$ cat src/rtl/tlk2711_pkg.sv
// Shared types and AXI read-address field layout for the tlk2711 PS read-port arbiter.
package tlk2711_pkg;

  typedef enum logic [1:0] {
    ST_IDLE,
    ST_ADDR,
    ST_DATA
  } rd_state_e;

  // Packed AR payload, MSB first: {arid[3:0], araddr, arlen[7:0], arsize[2:0],
  // arburst[1:0], arprot[2:0], arcache[3:0], aruser[0:0]}.
  localparam int AR_ID_W      = 4;
  localparam int AR_FIXED_W   = 21;
  localparam int AR_USER_W    = 1;
  localparam int AR_CACHE_LSB = AR_USER_W;
  localparam int AR_PROT_LSB  = AR_CACHE_LSB + 4;
  localparam int AR_BURST_LSB = AR_PROT_LSB + 3;
  localparam int AR_SIZE_LSB  = AR_BURST_LSB + 2;
  localparam int AR_LEN_LSB   = AR_SIZE_LSB + 3;

  localparam logic [1:0] AXI_RESP_OKAY   = 2'b00;
  localparam logic [1:0] AXI_RESP_SLVERR = 2'b10;

  function automatic int ar_width(input int addr_w);
    return AR_ID_W + addr_w + AR_FIXED_W;
  endfunction

endpackage

$ cat src/rtl/tlk2711_rr_arb2.sv
// Two-requester round-robin arbiter: combinational grant, registered last-winner memory.
module tlk2711_rr_arb2 (
  input  logic       clk,
  input  logic       rst,
  input  logic [1:0] req,
  input  logic       accept,
  output logic [1:0] gnt
);

  logic last_grant;  // 0 = requester 0 won last, 1 = requester 1 won last

  always_comb begin
    // NOTE: default assignment first so every path drives gnt and no latch is inferred.
    gnt = 2'b00;
    unique case (req)
      2'b01:   gnt = 2'b01;
      2'b10:   gnt = 2'b10;
      2'b11:   gnt = last_grant ? 2'b01 : 2'b10;
      default: gnt = 2'b00;
    endcase
  end

  always_ff @(posedge clk) begin
    if (rst) begin
      last_grant <= 1'b1;  // requester 0 wins the first tie
    end else if (accept && (gnt != 2'b00)) begin
      last_grant <= gnt[1];
    end
  end

endmodule

$ cat src/rtl/tlk2711_axi_rd_arb.sv
// Shares one PS HP AXI4 read port between the tlk2711a/b DMA read masters,
// one outstanding burst at a time, with length-mismatch and stall detection.
module tlk2711_axi_rd_arb
  import tlk2711_pkg::*;
#(
  parameter int ADDR_WIDTH     = 48,
  parameter int DATA_WIDTH     = 64,
  parameter int AR_W           = ar_width(ADDR_WIDTH),
  parameter int TIMEOUT_CYCLES = 4096
) (
  input  logic                  clk,
  input  logic                  rst,

  input  logic                  a_arvalid,
  output logic                  a_arready,
  input  logic [AR_W-1:0]       a_ar,
  output logic                  a_rvalid,
  input  logic                  a_rready,
  output logic [DATA_WIDTH-1:0] a_rdata,
  output logic [1:0]            a_rresp,
  output logic                  a_rlast,

  input  logic                  b_arvalid,
  output logic                  b_arready,
  input  logic [AR_W-1:0]       b_ar,
  output logic                  b_rvalid,
  input  logic                  b_rready,
  output logic [DATA_WIDTH-1:0] b_rdata,
  output logic [1:0]            b_rresp,
  output logic                  b_rlast,

  output logic                  m_arvalid,
  input  logic                  m_arready,
  output logic [AR_W-1:0]       m_ar,
  input  logic                  m_rvalid,
  output logic                  m_rready,
  input  logic [DATA_WIDTH-1:0] m_rdata,
  input  logic [1:0]            m_rresp,
  input  logic                  m_rlast,

  input  logic                  i_err_clr,
  output logic [1:0]            o_grant,
  output logic                  o_len_err,
  output logic                  o_timeout
);

  localparam int WD_W = $clog2(TIMEOUT_CYCLES + 1);

  rd_state_e       state;
  logic [7:0]      len_q;
  logic [8:0]      beat_cnt;
  logic [WD_W-1:0] wd_cnt;

  logic [1:0]      gnt;
  logic            idle;
  logic [AR_W-1:0] sel_ar;
  logic            ar_hs;
  logic            r_hs;
  logic            len_err_set;
  logic            wd_fire;

  assign idle = (state == ST_IDLE);

  tlk2711_rr_arb2 u_rr (
    .clk    (clk),
    .rst    (rst),
    .req    ({b_arvalid, a_arvalid}),
    .accept (idle),
    .gnt    (gnt)
  );

  assign a_arready = idle & gnt[0];
  assign b_arready = idle & gnt[1];
  assign sel_ar    = gnt[1] ? b_ar : a_ar;

  // R channel is a pure combinational route to the burst owner.
  assign a_rvalid = (state == ST_DATA) & o_grant[0] & m_rvalid;
  assign b_rvalid = (state == ST_DATA) & o_grant[1] & m_rvalid;
  assign m_rready = (state == ST_DATA) &
                    ((o_grant[0] & a_rready) | (o_grant[1] & b_rready));
  assign a_rdata  = m_rdata;
  assign b_rdata  = m_rdata;
  assign a_rresp  = m_rresp;
  assign b_rresp  = m_rresp;
  assign a_rlast  = m_rlast;
  assign b_rlast  = m_rlast;

  assign ar_hs = (state == ST_ADDR) & m_arvalid & m_arready;
  assign r_hs  = (state == ST_DATA) & m_rvalid & m_rready;

  // Early rlast, late rlast, or rlast after an overrun all count as a mismatch.
  assign len_err_set = r_hs &
                       (( m_rlast & (beat_cnt != {1'b0, len_q})) |
                        (!m_rlast & (beat_cnt == {1'b0, len_q})));

  assign wd_fire = !idle & !ar_hs & !r_hs &
                   (wd_cnt == WD_W'(TIMEOUT_CYCLES - 1));

  always_ff @(posedge clk) begin
    if (rst) begin
      state     <= ST_IDLE;
      m_arvalid <= 1'b0;
      m_ar      <= '0;
      o_grant   <= 2'b00;
      len_q     <= '0;
      beat_cnt  <= '0;
      wd_cnt    <= '0;
      o_len_err <= 1'b0;
      o_timeout <= 1'b0;
    end else begin
      // NOTE: non-blocking assignments throughout so every register samples pre-edge values.
      o_len_err <= len_err_set | (o_len_err & ~i_err_clr);
      o_timeout <= wd_fire | (o_timeout & ~i_err_clr);

      if (idle || ar_hs || r_hs) begin
        wd_cnt <= '0;
      end else if (wd_cnt != WD_W'(TIMEOUT_CYCLES)) begin
        wd_cnt <= wd_cnt + 1'b1;
      end

      unique case (state)
        ST_IDLE: begin
          if (gnt != 2'b00) begin
            m_ar      <= sel_ar;
            len_q     <= sel_ar[AR_LEN_LSB +: 8];
            o_grant   <= gnt;
            m_arvalid <= 1'b1;
            state     <= ST_ADDR;
          end
        end
        ST_ADDR: begin
          if (m_arready) begin
            m_arvalid <= 1'b0;
            beat_cnt  <= '0;
            state     <= ST_DATA;
          end
        end
        ST_DATA: begin
          if (r_hs) begin
            beat_cnt <= beat_cnt + 1'b1;
            if (m_rlast) begin
              o_grant <= 2'b00;
              state   <= ST_IDLE;
            end
          end
        end
        default: state <= ST_IDLE;
      endcase
    end
  end

endmodule

$ cat config.mk
export PLATFORM = ihp-sg13g2
export DESIGN_NAME = tlk2711_axi_rd_arb
export DESIGN_NICKNAME = d
export VERILOG_FILES = /design/src/rtl/tlk2711_pkg.sv /design/src/rtl/tlk2711_rr_arb2.sv /design/src/rtl/tlk2711_axi_rd_arb.sv
export SDC_FILE = /design/constraint.sdc
export NUM_CORES = 1
export LEC_CHECK = 0
export ABC_AREA = 1
export BUFFER_PORTS_ARGS = -buffer_cell sg13g2_buf_2
export CORE_ASPECT_RATIO = 1.2
export CORE_UTILIZATION = 48
export CTS_BUF_LIST = sg13g2_buf_16
export CTS_CLUSTER_DIAMETER = 100
export DETAILED_ROUTE_END_ITERATION = 16
export PLACE_DENSITY_LB_ADDON = 0.05
export SLEW_MARGIN = 0
export SYNTH_ARGS = -nofsm -noshare
export SYNTH_HDL_FRONTEND = slang
export SYNTH_SLANG_ARGS = --single-unit
$ cat constraint.sdc
create_clock -name clk -period 2.7 [get_ports clk]
set_input_delay 0.27 -clock clk [delete_from_list [all_inputs] [get_ports clk]]
set_output_delay 0.27 -clock clk [all_outputs]
set_load 0.02 [all_outputs]
$ cat ihp-sg13g2_excerpts/config.mk
# Excerpt of ihp-sg13g2/config.mk
# A value set with ?= is a default, which the design's own settings replace.
export DONT_USE_CELLS += \
sg13g2_lgcp_1 \
sg13g2_sighold \
sg13g2_slgcp_1 \
sg13g2_dfrbp_2
export IO_PLACER_V ?= Metal2
export IO_PLACER_H ?= Metal3
export CORE_MARGIN ?= 17.5
export PLACE_DENSITY ?= 0.65
export MIN_ROUTING_LAYER    ?= Metal2
export MAX_ROUTING_LAYER    ?= Metal5
$ cat ihp-sg13g2_excerpts/tech.lef
# Excerpt of ihp-sg13g2/lef/sg13g2_tech.lef
LAYER Metal1
  TYPE ROUTING ;
  DIRECTION HORIZONTAL ;
  PITCH 0.42 ;
  WIDTH 0.16 ;
END Metal1
LAYER Metal2
  TYPE ROUTING ;
  DIRECTION VERTICAL ;
  PITCH 0.48 ;
  WIDTH 0.20 ;
END Metal2
LAYER Metal3
  TYPE ROUTING ;
  DIRECTION HORIZONTAL ;
  PITCH 0.42 ;
  WIDTH 0.20 ;
END Metal3
LAYER Metal4
  TYPE ROUTING ;
  DIRECTION VERTICAL ;
  PITCH 0.48 ;
  WIDTH 0.20 ;
END Metal4
LAYER Metal5
  TYPE ROUTING ;
  DIRECTION HORIZONTAL ;
  PITCH 0.42 ;
  WIDTH 0.20 ;
END Metal5
# Excerpt of ihp-sg13g2/lef/sg13g2_stdcell.lef
SITE CoreSite
  CLASS CORE ;
  SIZE 0.48 BY 3.78 ;
END CoreSite
$ cat ihp-sg13g2_excerpts/setRC.tcl
# Excerpt of ihp-sg13g2/setRC.tcl
# kohm/um and pF/um, for estimates until the routed wires are extracted.
set_layer_rc -layer Metal2 -resistance 2.53519E-03 -capacitance 1.69121E-04
set_layer_rc -layer Metal3 -resistance 1.54329E-03 -capacitance 1.82832E-04
set_layer_rc -layer Metal4 -resistance 6.31424E-04 -capacitance 1.66454E-04
set_layer_rc -layer Metal5 -resistance 6.84051E-04 -capacitance 8.57431E-05
set_wire_rc -signal -resistance 2.07259E-03 -capacitance 1.73072E-04
set_wire_rc -clock -resistance 2.48603E-03 -capacitance 1.44812E-04
$ cat ihp-sg13g2_excerpts/cells.lib
/* Excerpt of the cell library that the flow read, with its values unchanged. Cells: for some kinds
   of gate, the type with the most total area after synthesis of run 1. It also covers part of the
   worst setup path after layout of run 1. Some of that path's arcs have their delay table, with
   only the index points near the path's slews and loads. Where several tables fit an arc's edges,
   the slowest sets its delay; tables that set no delay on this path are left out. The other tables
   are samples, cut to their first index points. Everything else is left out. */
/* ihp-sg13g2/lib/sg13g2_stdcell_typ_1p20V_25C.lib */
library (sg13g2_stdcell_typ_1p20V_25C) {
  delay_model : table_lookup;
  capacitive_load_unit (1,pf);
  leakage_power_unit : "1pW";
  time_unit : "1ns";
  voltage_unit : "1V";
  nom_temperature : 25;
  nom_voltage : 1.2;
  operating_conditions (sg13g2_stdcell_typ_1p20V_25C) {
    process : 1;
    temperature : 25;
    voltage : 1.2;
  }
  lu_table_template (TIMING_DELAY_7x7ds1) {
    variable_1 : input_net_transition;
    variable_2 : total_output_net_capacitance;
  }
  power_lut_template (passive_POWER_7x1ds1) {
    variable_1 : input_transition_time;
  }
  cell (sg13g2_a21oi_1) {
    area : 9.072;
    cell_leakage_power : 114.477;
    pin (Y) {
      direction : "output";
      function : "!((A1*A2)+B1)";
      timing () {
        related_pin : "B1";
        timing_sense : negative_unate;
        timing_type : combinational;
        when : "(A1 * !A2)";
        cell_rise (TIMING_DELAY_7x7ds1) {
          index_1 ("0.0186, 0.0966");
          index_2 ("0.001, 0.0234");
          values ( \
            "0.0442518, 0.177882", \
            "0.0714742, 0.213119" \
          );
        }
      }
    }
    pin (A1) {
      direction : "input";
      capacitance : 0.00301392;
    }
    pin (A2) {
      direction : "input";
      capacitance : 0.00304949;
    }
    pin (B1) {
      direction : "input";
      capacitance : 0.00287829;
    }
  }
  cell (sg13g2_buf_1) {
    area : 7.2576;
    cell_leakage_power : 110.317;
    pin (X) {
      direction : "output";
      function : "A";
      timing () {
        related_pin : "A";
        timing_sense : positive_unate;
        timing_type : combinational;
        cell_rise (TIMING_DELAY_7x7ds1) {
          index_1 ("0.0966, 0.174, 0.3294, 0.6408");
          index_2 ("0.0234, 0.039, 0.0648");
          values ( \
            "0.149228, 0.192875, 0.26469", \
            "0.170779, 0.214343, 0.286279", \
            "0.202704, 0.246186, 0.317797", \
            "0.249008, 0.292117, 0.363637" \
          );
        }
      }
    }
    pin (A) {
      direction : "input";
      capacitance : 0.00226339;
    }
  }
  cell (sg13g2_dfrbpq_1) {
    area : 48.9888;
    cell_leakage_power : 510.516;
    pin (Q) {
      direction : "output";
      function : "IQ";
      timing () {
        related_pin : "CLK";
        timing_sense : non_unate;
        timing_type : rising_edge;
        cell_fall (TIMING_DELAY_7x7ds1) {
          index_1 ("0.0186, 0.0966");
          index_2 ("0.001, 0.0234, 0.039");
          values ( \
            "0.154285, 0.209118, 0.243731", \
            "0.191894, 0.246853, 0.281603" \
          );
        }
      }
    }
    pin (CLK) {
      direction : "input";
      capacitance : 0.00276968;
      internal_power () {
        rise_power (passive_POWER_7x1ds1) {
          index_1 ("0.0186, 0.0966");
          values ( \
            "0.0110468, 0.0106605" \
          );
        }
      }
    }
    pin (D) {
      direction : "input";
      capacitance : 0.00141962;
    }
    pin (RESET_B) {
      direction : "input";
      capacitance : 0.00508666;
    }
    ff (IQ,IQN) {
      clear : "RESET_B'";
      clocked_on : "CLK";
      next_state : "D";
    }
  }
  cell (sg13g2_inv_1) {
    area : 5.4432;
    pin (Y) {
      direction : "output";
      function : "!(A)";
      timing () {
        related_pin : "A";
        timing_sense : negative_unate;
        timing_type : combinational;
        cell_rise (TIMING_DELAY_7x7ds1) {
          index_1 ("0.174, 0.3294");
          index_2 ("0.039, 0.0648");
          values ( \
            "0.211237, 0.285953", \
            "0.276414, 0.363301" \
          );
        }
      }
    }
    pin (A) {
      direction : "input";
      capacitance : 0.00286745;
    }
  }
  cell (sg13g2_nand2_1) {
    area : 7.2576;
    cell_leakage_power : 81.2456;
    pin (Y) {
      direction : "output";
      function : "!(A*B)";
    }
    pin (A) {
      direction : "input";
      capacitance : 0.00288593;
    }
    pin (B) {
      direction : "input";
      capacitance : 0.00297812;
    }
  }
  cell (sg13g2_nor2_1) {
    area : 7.2576;
    pin (Y) {
      direction : "output";
      function : "!(A+B)";
      timing () {
        related_pin : "A";
        timing_sense : negative_unate;
        timing_type : combinational;
        cell_rise (TIMING_DELAY_7x7ds1) {
          index_1 ("0.0186, 0.0966");
          index_2 ("0.001, 0.0234");
          values ( \
            "0.0419479, 0.172917", \
            "0.0656106, 0.20404" \
          );
        }
      }
    }
    pin (A) {
      direction : "input";
      capacitance : 0.00304068;
    }
    pin (B) {
      direction : "input";
      capacitance : 0.00291906;
    }
  }
  cell (sg13g2_o21ai_1) {
    area : 9.072;
    pin (Y) {
      direction : "output";
      function : "!((A1+A2)*B1)";
      timing () {
        related_pin : "B1";
        timing_sense : negative_unate;
        timing_type : combinational;
        when : "(!A1 * A2)";
        cell_fall (TIMING_DELAY_7x7ds1) {
          index_1 ("0.0966, 0.174");
          index_2 ("0.001, 0.0234, 0.039");
          values ( \
            "0.0513187, 0.164905, 0.230136", \
            "0.0623565, 0.198658, 0.268314" \
          );
        }
      }
    }
    pin (A1) {
      direction : "input";
      capacitance : 0.00337155;
    }
    pin (A2) {
      direction : "input";
      capacitance : 0.0033406;
    }
    pin (B1) {
      direction : "input";
      capacitance : 0.00320963;
    }
  }
}
# Cells and area after synthesis of run 1, for the excerpt's cell types
synth_cell_usage:
  columns: ["cell", "n", "area_um2"]
  rows:
  - ["dfrbpq_1", 103, 5045.8]
  - ["a21oi_1", 162, 1469.7]
  - ["buf_1", 166, 1204.8]
  - ["nand2_1", 104, 754.8]
  - ["o21ai_1", 83, 753.0]
  - ["inv_1", 30, 163.3]
  - ["nor2_1", 20, 145.2]
  - ["types not in the excerpt (23)", 77, 800.1]
  - ["total", 745, 10336.6]

# Worst setup path after layout of run 1, arc by arc
# Loads are pin plus wire capacitance. Wire resistance can move a delay away from a plain table lookup.
layout_launch:
  kind: "reg2reg"
  launch_clock_arrival_ns: 0.2111
layout_path_arcs:
  columns: ["cell", "arc", "edges", "input_wire_delay_ns", "in_slew_ns", "load_pF", "cell_delay_ns", "out_arrival_ns"]
  rows:
  - ["dfrbpq_1", "CLK -> Q", "rise -> fall", 0.0000, 0.0252, 0.0185, 0.2002, 0.4113]
  - ["nor2_1", "A -> Y", "fall -> rise", 0.0001, 0.0644, 0.0128, 0.1273, 0.5387]
  - ["o21ai_1", "B1 -> Y", "rise -> fall", 0.0001, 0.1239, 0.0296, 0.2029, 0.7417]
  - ["inv_1", "A -> Y", "fall -> rise", 0.0005, 0.1849, 0.0418, 0.2236, 0.9658]
  - ["buf_1", "A -> X", "rise -> rise", 0.0008, 0.1915, 0.0353, 0.2073, 1.1740]
  - ["buf_1", "A -> X", "rise -> rise", 0.0004, 0.1499, 0.0408, 0.2123, 1.3867]
  - ["buf_1", "A -> X", "rise -> rise", 0.0008, 0.1717, 0.0406, 0.2176, 1.6051]
  - ["o21ai_1", "A2 -> Y", "rise -> fall", 0.0008, 0.1712, 0.0043, 0.0929, 1.6989]
  - ["a21oi_1", "B1 -> Y", "fall -> rise", 0.0000, 0.0589, 0.0041, 0.0772, 1.7761]
layout_path_end:
  arrival_time_ns: 1.7761
  t_required_ns: 2.7862
  path_slack_ns: 1.0101

==> summary.txt, run 1 <==
STA
  – Setup TNS Final: 0 ns
  – Final worst setup slack: a little over 1 ns
  – Final setup fails: 0
  – Final min period: 1.690 ns
  – Final count of pins violating max slew: 0
  – Unrepaired setup endpoints after global routing: no
  – Final Skew: 0.004437 ns
  – Worst-Margin Slew: roughly 0.32 ns
  – Fmax: 591.7 MHz
  – Final hold violation count: 0
  – Period Utilization, post-route: 0.6259
  – Max-fanout violation count: 1
  – Hold_ws: 0.2314 ns
  – Slew HR: 0.8740

Setup path
  – WS Path Type: reg -> reg
  – FF-to-FF Start: state[0]$_SDFFE_PP0P_
  – Crit. End Element: register
  – Arrival @ worst endpoint: 1.78 ns
  – Crit path max fanout: 8
  – Setup slack, reg-to-reg: 1.01 ns
  – Crit start category: register
  – Worst path required time: roughly 2.8 ns
  – CP Launch Point: state[0]$_SDFFE_PP0P_

Finish
  – Share of layout cells above drive strength 1: 0.2711
  – N_diodes: 0
  – Fin cells: around 1000
  – Nets: 1211
  – Area Overhead vs Synth: 27.72%

Floorplanning
  – Core ar.: 21180 um2
  – Die area: 33070 um2
  – Tap cells: 0
  – Starting density of the core: 0.4879
  – DIE WIDTH: 169.0 um
  – Die height: 195.8 um
  – IO Count: 439
  – Site Rows: 42

Synth
  – Mapped Avg Cell Area: 13.87 um2
  – Synthesized area: ~10000 um2
  – YS warnings: 1
  – Post-synthesis register bit count: 103
  – Post-synth cell types: 30
  – Sequential area share after synthesis: 0.4882
  – Cells after Synth: 745

Clock tree
  – CTS tree: done
  – Clock Path Buffers: 2
  – Root buffer cell: buf_16
  – Worst-Skew Late Latency: 0.21 ns
  – Hold Buf Count CTS: 0
  – Postcts setup bufs: 0
  – Num CTS Buffers: 17
  – H-Tree Depth: 4
  – Clock tree sinks: 103
  – Clock transition at path regs: 0.03 ns
  – CTS resizes: 0

Global routing
  – Largest net degree at the start of global routing: 17
  – Vias in the first global route: 6153
  – Grt ovf: 0
  – Global-route wire length before repair: about 43000 um
  – Initial antenna violation count: 0
  – Total GRT Usage: 0.1172

Placement
  – Hpwl dp: 24550 um
  – IO buf count: 240
  – Placed cells: 970
  – RD Place Congestion: 0.6294
  – Worst slack, placed: roughly 1 ns

Status
  – Run status: complete, but fails checks
  – Failing checks: max-fanout violations

Routing
  – Iter 0 DRT Violations: around 380
  – Metal3 Wirelength: 12800 um
  – Routed vias: 5841
  – Uppermost layer routed: Metal5
  – Remaining antenna violation count after routing: 0
  – DR DRC count: 0
  – WL Metal2: 13960 um
  – WL final: 29060 um
  – Metal4 routed WL: 1515 um
  – Pre-antenna DRT Iters: 7
  – WL/cell: 29.18 um
  – Vias per cell: 5.864

Power
  – Worst ir drop on vdd: 8.211 mV
  – Total power: 4.285 mW
  – Pwr Density: roughly 320 nW/um2
  – Leakage: 572.5 nW

Flow run
  – Max_cap viols: 0

Hold path
  – Hold Crit Start: b_ar[13]
  – Hold WC Path Type: in -> reg
flip-flops by register name, summed over array words and instances (netlist names):
signal and count:
o_timeout 1, m_ar 73, u_rr.last_grant 1, o_len_err 1, state 2, o_grant 2
m_arvalid 1, wd_cnt 13, beat_cnt 9
synthesized netlist by cell type:
| library cell | instances | area share |
|---|---|---|
| o21ai_1 | 83 | 0.073 |
| a22oi_1 | 1 | 0.0010 |
| nand3_1 | 11 | 0.0097 |
| nand2_2 | 5 | 0.0053 |
| nor3_2 | 2 | 0.0032 |
| a221oi_1 | 1 | 0.0014 |
| nand2b_1 | 1 | 0.00088 |
| nand3b_1 | 2 | 0.0025 |
| a21oi_2 | 1 | 0.0014 |
| xnor2_1 | 3 | 0.0042 |
| inv_1 | 30 | 0.016 |
| dfrbpq_1 | 103 | 0.49 |
| nor3_1 | 18 | 0.016 |
| and3_1 | 2 | 0.0025 |
| nand4_1 | 2 | 0.0021 |
| tiehi | 1 | 0.00070 |
| and4_1 | 1 | 0.0014 |
| nor2b_1 | 5 | 0.0044 |
| buf_2 | 9 | 0.0079 |
| nor4_1 | 3 | 0.0032 |
| a21oi_1 | 162 | 0.14 |
| buf_4 | 1 | 0.0014 |
| inv_4 | 2 | 0.0021 |
| nor2_1 | 20 | 0.014 |
| buf_1 | 166 | 0.12 |
| or3_2 | 1 | 0.0014 |
| nor2_2 | 2 | 0.0021 |
| nand2_1 | 104 | 0.073 |
| and2_1 | 2 | 0.0018 |
| a21o_1 | 1 | 0.0012 |
power breakdown:
group	internal, mW	switching, mW
clock	0.918	0.441
combinational	0.227	0.385
sequential	2.25	0.0642
metrics by stage:
step,cell area [um2],utilization
after floorplan,11080,-
final,13200,0.6232
after CTS,13200,0.6232
after detailed placement,12380,0.5844
after global routing,13200,0.6232
after global placement,12380,0.5844
kinds of logic (layout without fill, tap and decap cells):
family	after synthesis	in the layout	synth area share
XOR/XNOR	3	3	0.004213
flip-flops	103	103	0.4882
buffers and inverters	208	357	0.1438
AND/OR/NAND/NOR	181	181	0.1431
AO/OA/AOI/OAI	249	249	0.2201
other	1	103	0.0007021
layer usage:
| metal | track usage | vias up |
|---|---|---|
| Metal2 | 0.2626 | 2723 |
| Metal4 | 0.01793 | 44 |
| Metal5 | 0.01163 | - |
| Metal1 | - | 2838 |
| Metal3 | 0.1847 | 236 |
placed cells by master, fill, tap and decap left out, drive strengths merged, types with 3 or more instances in the layout:
cell type | synthesis | final
a21oi | 163 | 163
buf | 176 | 316
dfrbpq | 103 | 103
inv | 32 | 41
nand2 | 109 | 109
nand3 | 11 | 11
nor2 | 22 | 22
nor2b | 5 | 5
nor3 | 20 | 20
nor4 | 3 | 3
o21ai | 83 | 83
tiehi | 1 | 103
xnor2 | 3 | 3
path summary, 6_finish.rpt:
kind	endpoint	cells after the start
worst max-delay path	m_ar[69]$_SDFFE_PP0P_	8
worst min-delay path	m_ar[13]$_SDFFE_PP0P_	3
worst max register to register	m_ar[69]$_SDFFE_PP0P_	8
worst min register to register	wd_cnt[0]$_SDFFE_PP0P_	1
cell type report:
| type | count | area (um2) |
|---|---|---|
| Fill cell | 1163 | 7983 |
| Sequential cell | 103 | 5046 |
| Multi-Input combinational cell | 433 | 3798 |
| Timing Repair Buffer | 299 | 2605 |
| Clock buffer | 17 | 771.1 |
| Tie cell | 103 | 747.5 |
| Inverter | 32 | 185.1 |
| Clock inverter | 9 | 48.99 |
worst max-delay path, stage by stage, from the launching register on:
cell	delay (ns)
dfrbpq_1	0.20
nor2_1	0.13
o21ai_1	0.20
inv_1	0.22
buf_1	0.21
buf_1	0.21
buf_1	0.22
o21ai_1	0.09
a21oi_1	0.08
(Power assumes the default switching activity.)
==> run 2, diff against run 1 <==
--- a/config.mk
+++ b/config.mk
@@ -8,7 +8,7 @@
 export ABC_AREA = 1
 export BUFFER_PORTS_ARGS = -buffer_cell sg13g2_buf_2
 export CORE_ASPECT_RATIO = 1.2
-export CORE_UTILIZATION = 48
+export CORE_UTILIZATION = 44
 export CTS_BUF_LIST = sg13g2_buf_16
 export CTS_CLUSTER_DIAMETER = 100
 export DETAILED_ROUTE_END_ITERATION = 16
==> constraint.sdc (replaced) <==
create_clock -name clk -period 1.69 [get_ports clk]
set_input_delay 0.169 -clock clk [delete_from_list [all_inputs] [get_ports clk]]
set_output_delay 0.169 -clock clk [all_outputs]
set_load 0.02 [all_outputs]
==> run 2 against run 1 <==
Effect of this change: the run still ends with max-fanout violations unresolved; worst setup slack got worse by 0.76 ns; register-to-register slack got worse by 0.71 ns; die area up 7.3%; final cell count increased by 0.60%; largest power group unchanged; highest routed layer unchanged.
==> summary.txt, run 2 (synthesized netlist as in run 1, its figures left out) <==
Floorplanning
  – Die height: ~200 um
  – Tap cells: 0
  – Site Rows: 44
  – Core ar.: 23150 um2
  – DIE WIDTH: between 150 and 200 um
  – Starting density of the core: 0.4465
  – Die area: 35490 um2
  – IO Count: between 400 and 500

Global routing
  – Grt ovf: 0
  – Global-route wire length before repair: 42620 um
  – Total GRT Usage: 0.1079
  – Largest net degree at the start of global routing: 17
  – Vias in the first global route: 6103
  – Initial antenna violation count: 0

Finish
  – Fillcell total: 1311
  – N_diodes: 0
  – Biggest register: m_ar
  – Top flop regs: m_ar x73, wd_cnt x13, beat_cnt x9
  – Share of layout cells above drive strength 1: 0.2705
  – Nets: 1217
  – Most common cell after layout, fill and taps aside: buf_2
  – Max FFs per register: 73
  – Most frequent cells in the layout: buf_2 (241), a21oi_1 (162), nand2_1 (104), dfrbpq_1 (103), tiehi (103)
  – Fin cells: 1002
  – Area Overhead vs Synth: 28.15%

Setup path
  – Critical path's top delay family: buffers and inverters
  – Arrival @ worst endpoint: 1.27 ns
  – CP peak stage delay: roughly 0.2 ns
  – Worst path required time: 1.52 ns
  – Crit. End Element: output pin
  – WS Path Type: reg -> out
  – CP Buf/Inv Count: 3
  – FF-to-FF Start: state[0]$_SDFFE_PP0P_
  – Crit start category: register
  – CP cell instances: nor2_1, o21ai_1, buf_1, buf_1, nor2_1, buf_2
  – R2R depth: 7
  – Slowest cell on crit path: dfrbpq_1
  – RR Endpoint: m_ar[32]$_SDFFE_PP0P_
  – Setup slack, reg-to-reg: 0.30 ns
  – Crit path max fanout: 8

STA
  – Setup TNS Final: 0 ns
  – Final hold violation count: 0
  – Max-fanout violation count: 1
  – Slew HR: 0.9130
  – Final setup fails: 0
  – Period Utilization, post-route: 0.8543
  – Fmax: 692.6 MHz
  – Final min period: approximately 1.4 ns
  – Final count of pins violating max slew: 0
  – Unrepaired setup endpoints after global routing: no
  – Worst-Margin Slew: between 0.2 and 0.25 ns
  – Final Skew: 0.008813 ns

Power
  – Clk pwr share: 0.318
  – Comb power frac: 0.143
  – Worst ir drop on vdd: 6.545 mV
  – Switching power: approximately 1.4 mW
  – Flop pwr share: 0.539
  – Leakage: ~700 nW
  – Pwr Density: 518.4 nW/um2
  – Switching power share of the total: 0.2096
  – Cell-internal power: ~5.4 mW

Hold path
  – Cells on Worst Hold Path: 2
  – Hold WC Path Type: in -> reg
  – Hold Crit Start: rst
  – Hold endpoint: m_arvalid$_SDFFE_PP0P_

Routing
  – WL final: approximately 29000 um
  – WL/cell: 28.86 um
  – Pre-antenna DRT Iters: 4
  – Iter 0 DRT Violations: approximately 270
  – Vias per cell: about 5.6
  – DR DRC count: 0
  – Remaining antenna violation count after routing: 0
  – Routed vias: 5591

Clock tree
  – Clock tree sinks: 103
  – CTS tree: done
  – Clock Path Buffers: 2
  – Num CTS Buffers: 17
  – Postcts setup bufs: 0
  – CTS resizes: 0
  – Hold Buf Count CTS: 0
  – Clock transition at path regs: 0.03 ns
  – Worst-Skew Late Latency: 0.22 ns
  – H-Tree Depth: 4
  – Root buffer cell: buf_16

Placement
  – Hpwl dp: about 24000 um
  – Placed cells: 976
  – RD Place Congestion: 0.6191
  – IO buf count: 240

Status
  – Run status: complete, but fails checks
  – Failing checks: max-fanout violations

Flow run
  – Max_cap viols: 0
==> run 2: routing by layer <==
metal | global-route usage | routed length (um)
Metal2 | 0.2517 | 14370
Metal3 | 0.1777 | 13340
Metal4 | 0.004179 | 808
Metal5 | 0.005160 | 399
==> run 2: cell type report <==
type                            count  area, um2  area share
Sequential cell                   103       5046      0.3809
Multi-Input combinational cell    433       3798      0.2867
Timing Repair Buffer              305       2651      0.2001
Clock buffer                       17      771.1     0.05821
Tie cell                          103      747.5     0.05643
Inverter                           32      185.1     0.01397
Clock inverter                      9      48.99    0.003698
==> run 2: worst register-to-register path, stage delays in order (launching register included) <==
cell and delay, ns:
dfrbpq_1 0.20, nor2_1 0.14, o21ai_1 0.16, inv_1 0.17, buf_1 0.20, buf_1 0.22, o21ai_1 0.10, a21oi_1 0.08
==> run 2: power groups by stage <==
| stage | Sequential, mW | Combinational (mW) | Clock, mW |
|---|---|---|---|
| global route | 3.72 | 1.08 | 2.31 |
| floorplan | 3.81 | 0.554 | 0 |
| CTS | 3.70 | 0.977 | 2.23 |
| global placement | 3.72 | 0.959 | 0 |
| finish | 3.70 | 0.980 | 2.18 |
| detailed placement | 3.73 | 0.971 | 0 |
==> run 2: how the worst max path moves through the flow <==
| stage | end | depth (start not counted) | slack [ns] | startpoint |
|---|---|---|---|---|
| floorplan | beat_cnt[4]$_SDFFE_PP0P_ | 10 | 0.62 | state[1]$_SDFFE_PP0P_ |
| global placement | m_ar[0]$_SDFFE_PP0P_ | 7 | 0.44 | a_arvalid |
| detailed placement | m_ar[32]$_SDFFE_PP0P_ | 7 | 0.30 | state[0]$_SDFFE_PP0P_ |
| CTS | b_arready | 6 | 0.21 | state[1]$_SDFFE_PP0P_ |
| global route | b_arready | 6 | 0.05 | state[1]$_SDFFE_PP0P_ |
| finish | b_arready | 6 | 0.25 | state[0]$_SDFFE_PP0P_ |
==> run 2: stage by stage <==
step             util  total power, mW  setup WS, ns  instance area (um2)  hold WS (ns)
2_1_floorplan       -            4.367        0.6157                11080        0.2611
3_3_place_gp   0.5368            4.683        0.4439                12430        0.2834
3_5_place_dp   0.5368            4.701        0.3028                12430        0.2839
4_1_cts        0.5722            6.906        0.2142                13250       0.09745
5_1_grt        0.5722            7.105       0.05295                13250       0.06742
6_report       0.5722            6.867        0.2463                13250        0.1068
==> run 3, diff against run 2 <==
--- a/config.mk
+++ b/config.mk
@@ -12,6 +12,7 @@
 export CTS_BUF_LIST = sg13g2_buf_16
 export CTS_CLUSTER_DIAMETER = 100
 export DETAILED_ROUTE_END_ITERATION = 16
+export MAX_ROUTING_LAYER = Metal4
 export PLACE_DENSITY_LB_ADDON = 0.05
 export SLEW_MARGIN = 0
 export SYNTH_ARGS = -nofsm -noshare
==> run 3 against run 2 <==
Effect of this change: the run still ends with max-fanout violations unresolved; count of clock-buffer cells in the layout did not move; power barely moved; flip-flop and latch count did not move; first-iteration DRC count fell by 11%.
==> summary.txt, run 3 (synthesized netlist as in run 1, its figures left out) <==
Global routing
  – Total GRT Usage: 0.1499
  – Grt ovf: 0
  – Vias in the first global route: 6113
  – Initial antenna violation count: 0
  – Largest net degree at the start of global routing: 17
  – Global-route wire length before repair: 42880 um

Finish
  – N_diodes: 0
  – Most common cell after layout, fill and taps aside: buf_2
  – Biggest register: m_ar
  – Fin cells: 1002
  – Fillcell total: about 1300
  – Share of layout cells above drive strength 1: 0.2705
  – Top flop regs: m_ar x73, wd_cnt x13, beat_cnt x9
  – Most frequent cells in the layout: buf_2 (241), a21oi_1 (162), nand2_1 (104), dfrbpq_1 (103), tiehi (103)
  – Max FFs per register: 73
  – Nets: around 1200
  – Post-Layout Inst Area: 13250 um2
  – Area Overhead vs Synth: 28.15%

Power
  – Leakage: 692.7 nW
  – Worst ir drop on vdd: 6.558 mV
  – Total power: 6.871 mW
  – Pwr Density: 518.7 nW/um2

Status
  – Failing checks: max-fanout violations
  – Run status: complete, but fails checks

Hold path
  – Hold WC Path Type: in -> reg
  – Cells on Worst Hold Path: 2

Routing
  – Remaining antenna violation count after routing: 0
  – Routed vias: 5525
  – WL Metal2: around 15000 um
  – Iter 0 DRT Violations: 242
  – DR DRC count: 0
  – WL/cell: 28.93 um
  – Vias per cell: around 5.5
  – Metal4 routed WL: 485 um
  – Metal3 Wirelength: 13710 um
  – WL final: 28990 um
  – Pre-antenna DRT Iters: 4

STA
  – Final Skew: approximately 0.0043 ns
  – Period Utilization, post-route: 0.8541
  – Setup TNS Final: 0 ns
  – Fmax: 692.8 MHz
  – Max-fanout violation count: 1
  – Slew HR: 0.9159
  – Unrepaired setup endpoints after global routing: no
  – Final hold violation count: 0
  – Worst-Margin Slew: 0.2110 ns
  – Final count of pins violating max slew: 0
  – Final setup fails: 0
  – Final min period: between 1 and 1.5 ns

Placement
  – RD Place Congestion: 0.7807
  – IO buf count: 240
  – Hpwl dp: 24270 um
  – Placed cells: 976
  – Post-Place Cell Area: 12430 um2

Flow run
  – Max_cap viols: 0

Clock tree
  – Postcts setup bufs: 0
  – Clock transition at path regs: 0.03 ns
  – Root buffer cell: buf_16
  – H-Tree Depth: 4
  – Hold Buf Count CTS: 0
  – Clock tree sinks: 103
  – CTS tree: done
  – Num CTS Buffers: 17
  – CTS resizes: 0
  – Clock Path Buffers: 2
  – Worst-Skew Late Latency: 0.22 ns

Floorplanning
  – Die height: 202.9 um
  – Starting density of the core: 0.4465
  – Die area: 35490 um2
  – Tap cells: 0
  – Site Rows: 44
  – Core ar.: 23150 um2
  – DIE WIDTH: 174.9 um
  – IO Count: approximately 440

Setup path
  – Worst path required time: 1.52 ns
  – Crit start category: register
  – Arrival @ worst endpoint: 1.27 ns
  – R2R depth: 7
  – Crit. End Element: output pin
  – WS Path Type: reg -> out
  – Crit path max fanout: 8
-- run 3: cell counts in the layout (fill, tap and decap cells not counted) --
No cell type changed its count.
-- run 3: power by group --
group | internal [mW] | switching, mW
registers | 3.59 | 0.109
clock network | 1.47 | 0.720
logic | 0.368 | 0.614
-- run 3: layout make-up --
type,count,area [um2],area share
clock buffer,17,771.1,0.05821
inverter,32,185.1,0.01397
timing repair buffer,305,2651,0.2001
sequential,103,5046,0.3809
clock inverter,9,48.99,0.003698
multi-input combinational,433,3798,0.2867
tie,103,747.5,0.05643
-- run 3: worst max-delay path: stages, from the launching register on --
cell and delay (ns):
dfrbpq_1 0.20, nor2_1 0.14, o21ai_1 0.16, buf_1 0.14, buf_1 0.16, nor2_1 0.13, buf_2 0.14
-- run 3: layer usage --
layer / vias up / GRT usage / share of wire
Metal1: 2850 / - / -
Metal3: 123 / 0.1825 / 0.47
Metal2: 2552 / 0.2533 / 0.51
Metal4: 0 / 0.004179 / 0.017
Metal5: - / - / 0
-- run 3: path summary, 6_finish.rpt --
path | startpoint | end | slack [ns]
setup / recovery | state[0]$_SDFFE_PP0P_ | b_arready | 0.25
hold reg to reg | wd_cnt[0]$_SDFFE_PP0P_ | wd_cnt[0]$_SDFFE_PP0P_ | 0.29
hold / removal | rst | m_arvalid$_SDFFE_PP0P_ | 0.11
setup reg to reg | state[0]$_SDFFE_PP0P_ | m_ar[32]$_SDFFE_PP0P_ | 0.29
-- run 3: through the flow --
| step | setup slack (ns) | utilization | hold WS [ns] |
|---|---|---|---|
| floorplan | 0.6157 | - | 0.2611 |
| global placement | 0.4439 | 0.5368 | 0.2834 |
| detailed placement | 0.3028 | 0.5368 | 0.2839 |
| CTS | 0.2142 | 0.5722 | 0.09745 |
| global route | 0.08533 | 0.5722 | 0.1011 |
| finish | 0.2466 | 0.5722 | 0.1056 |
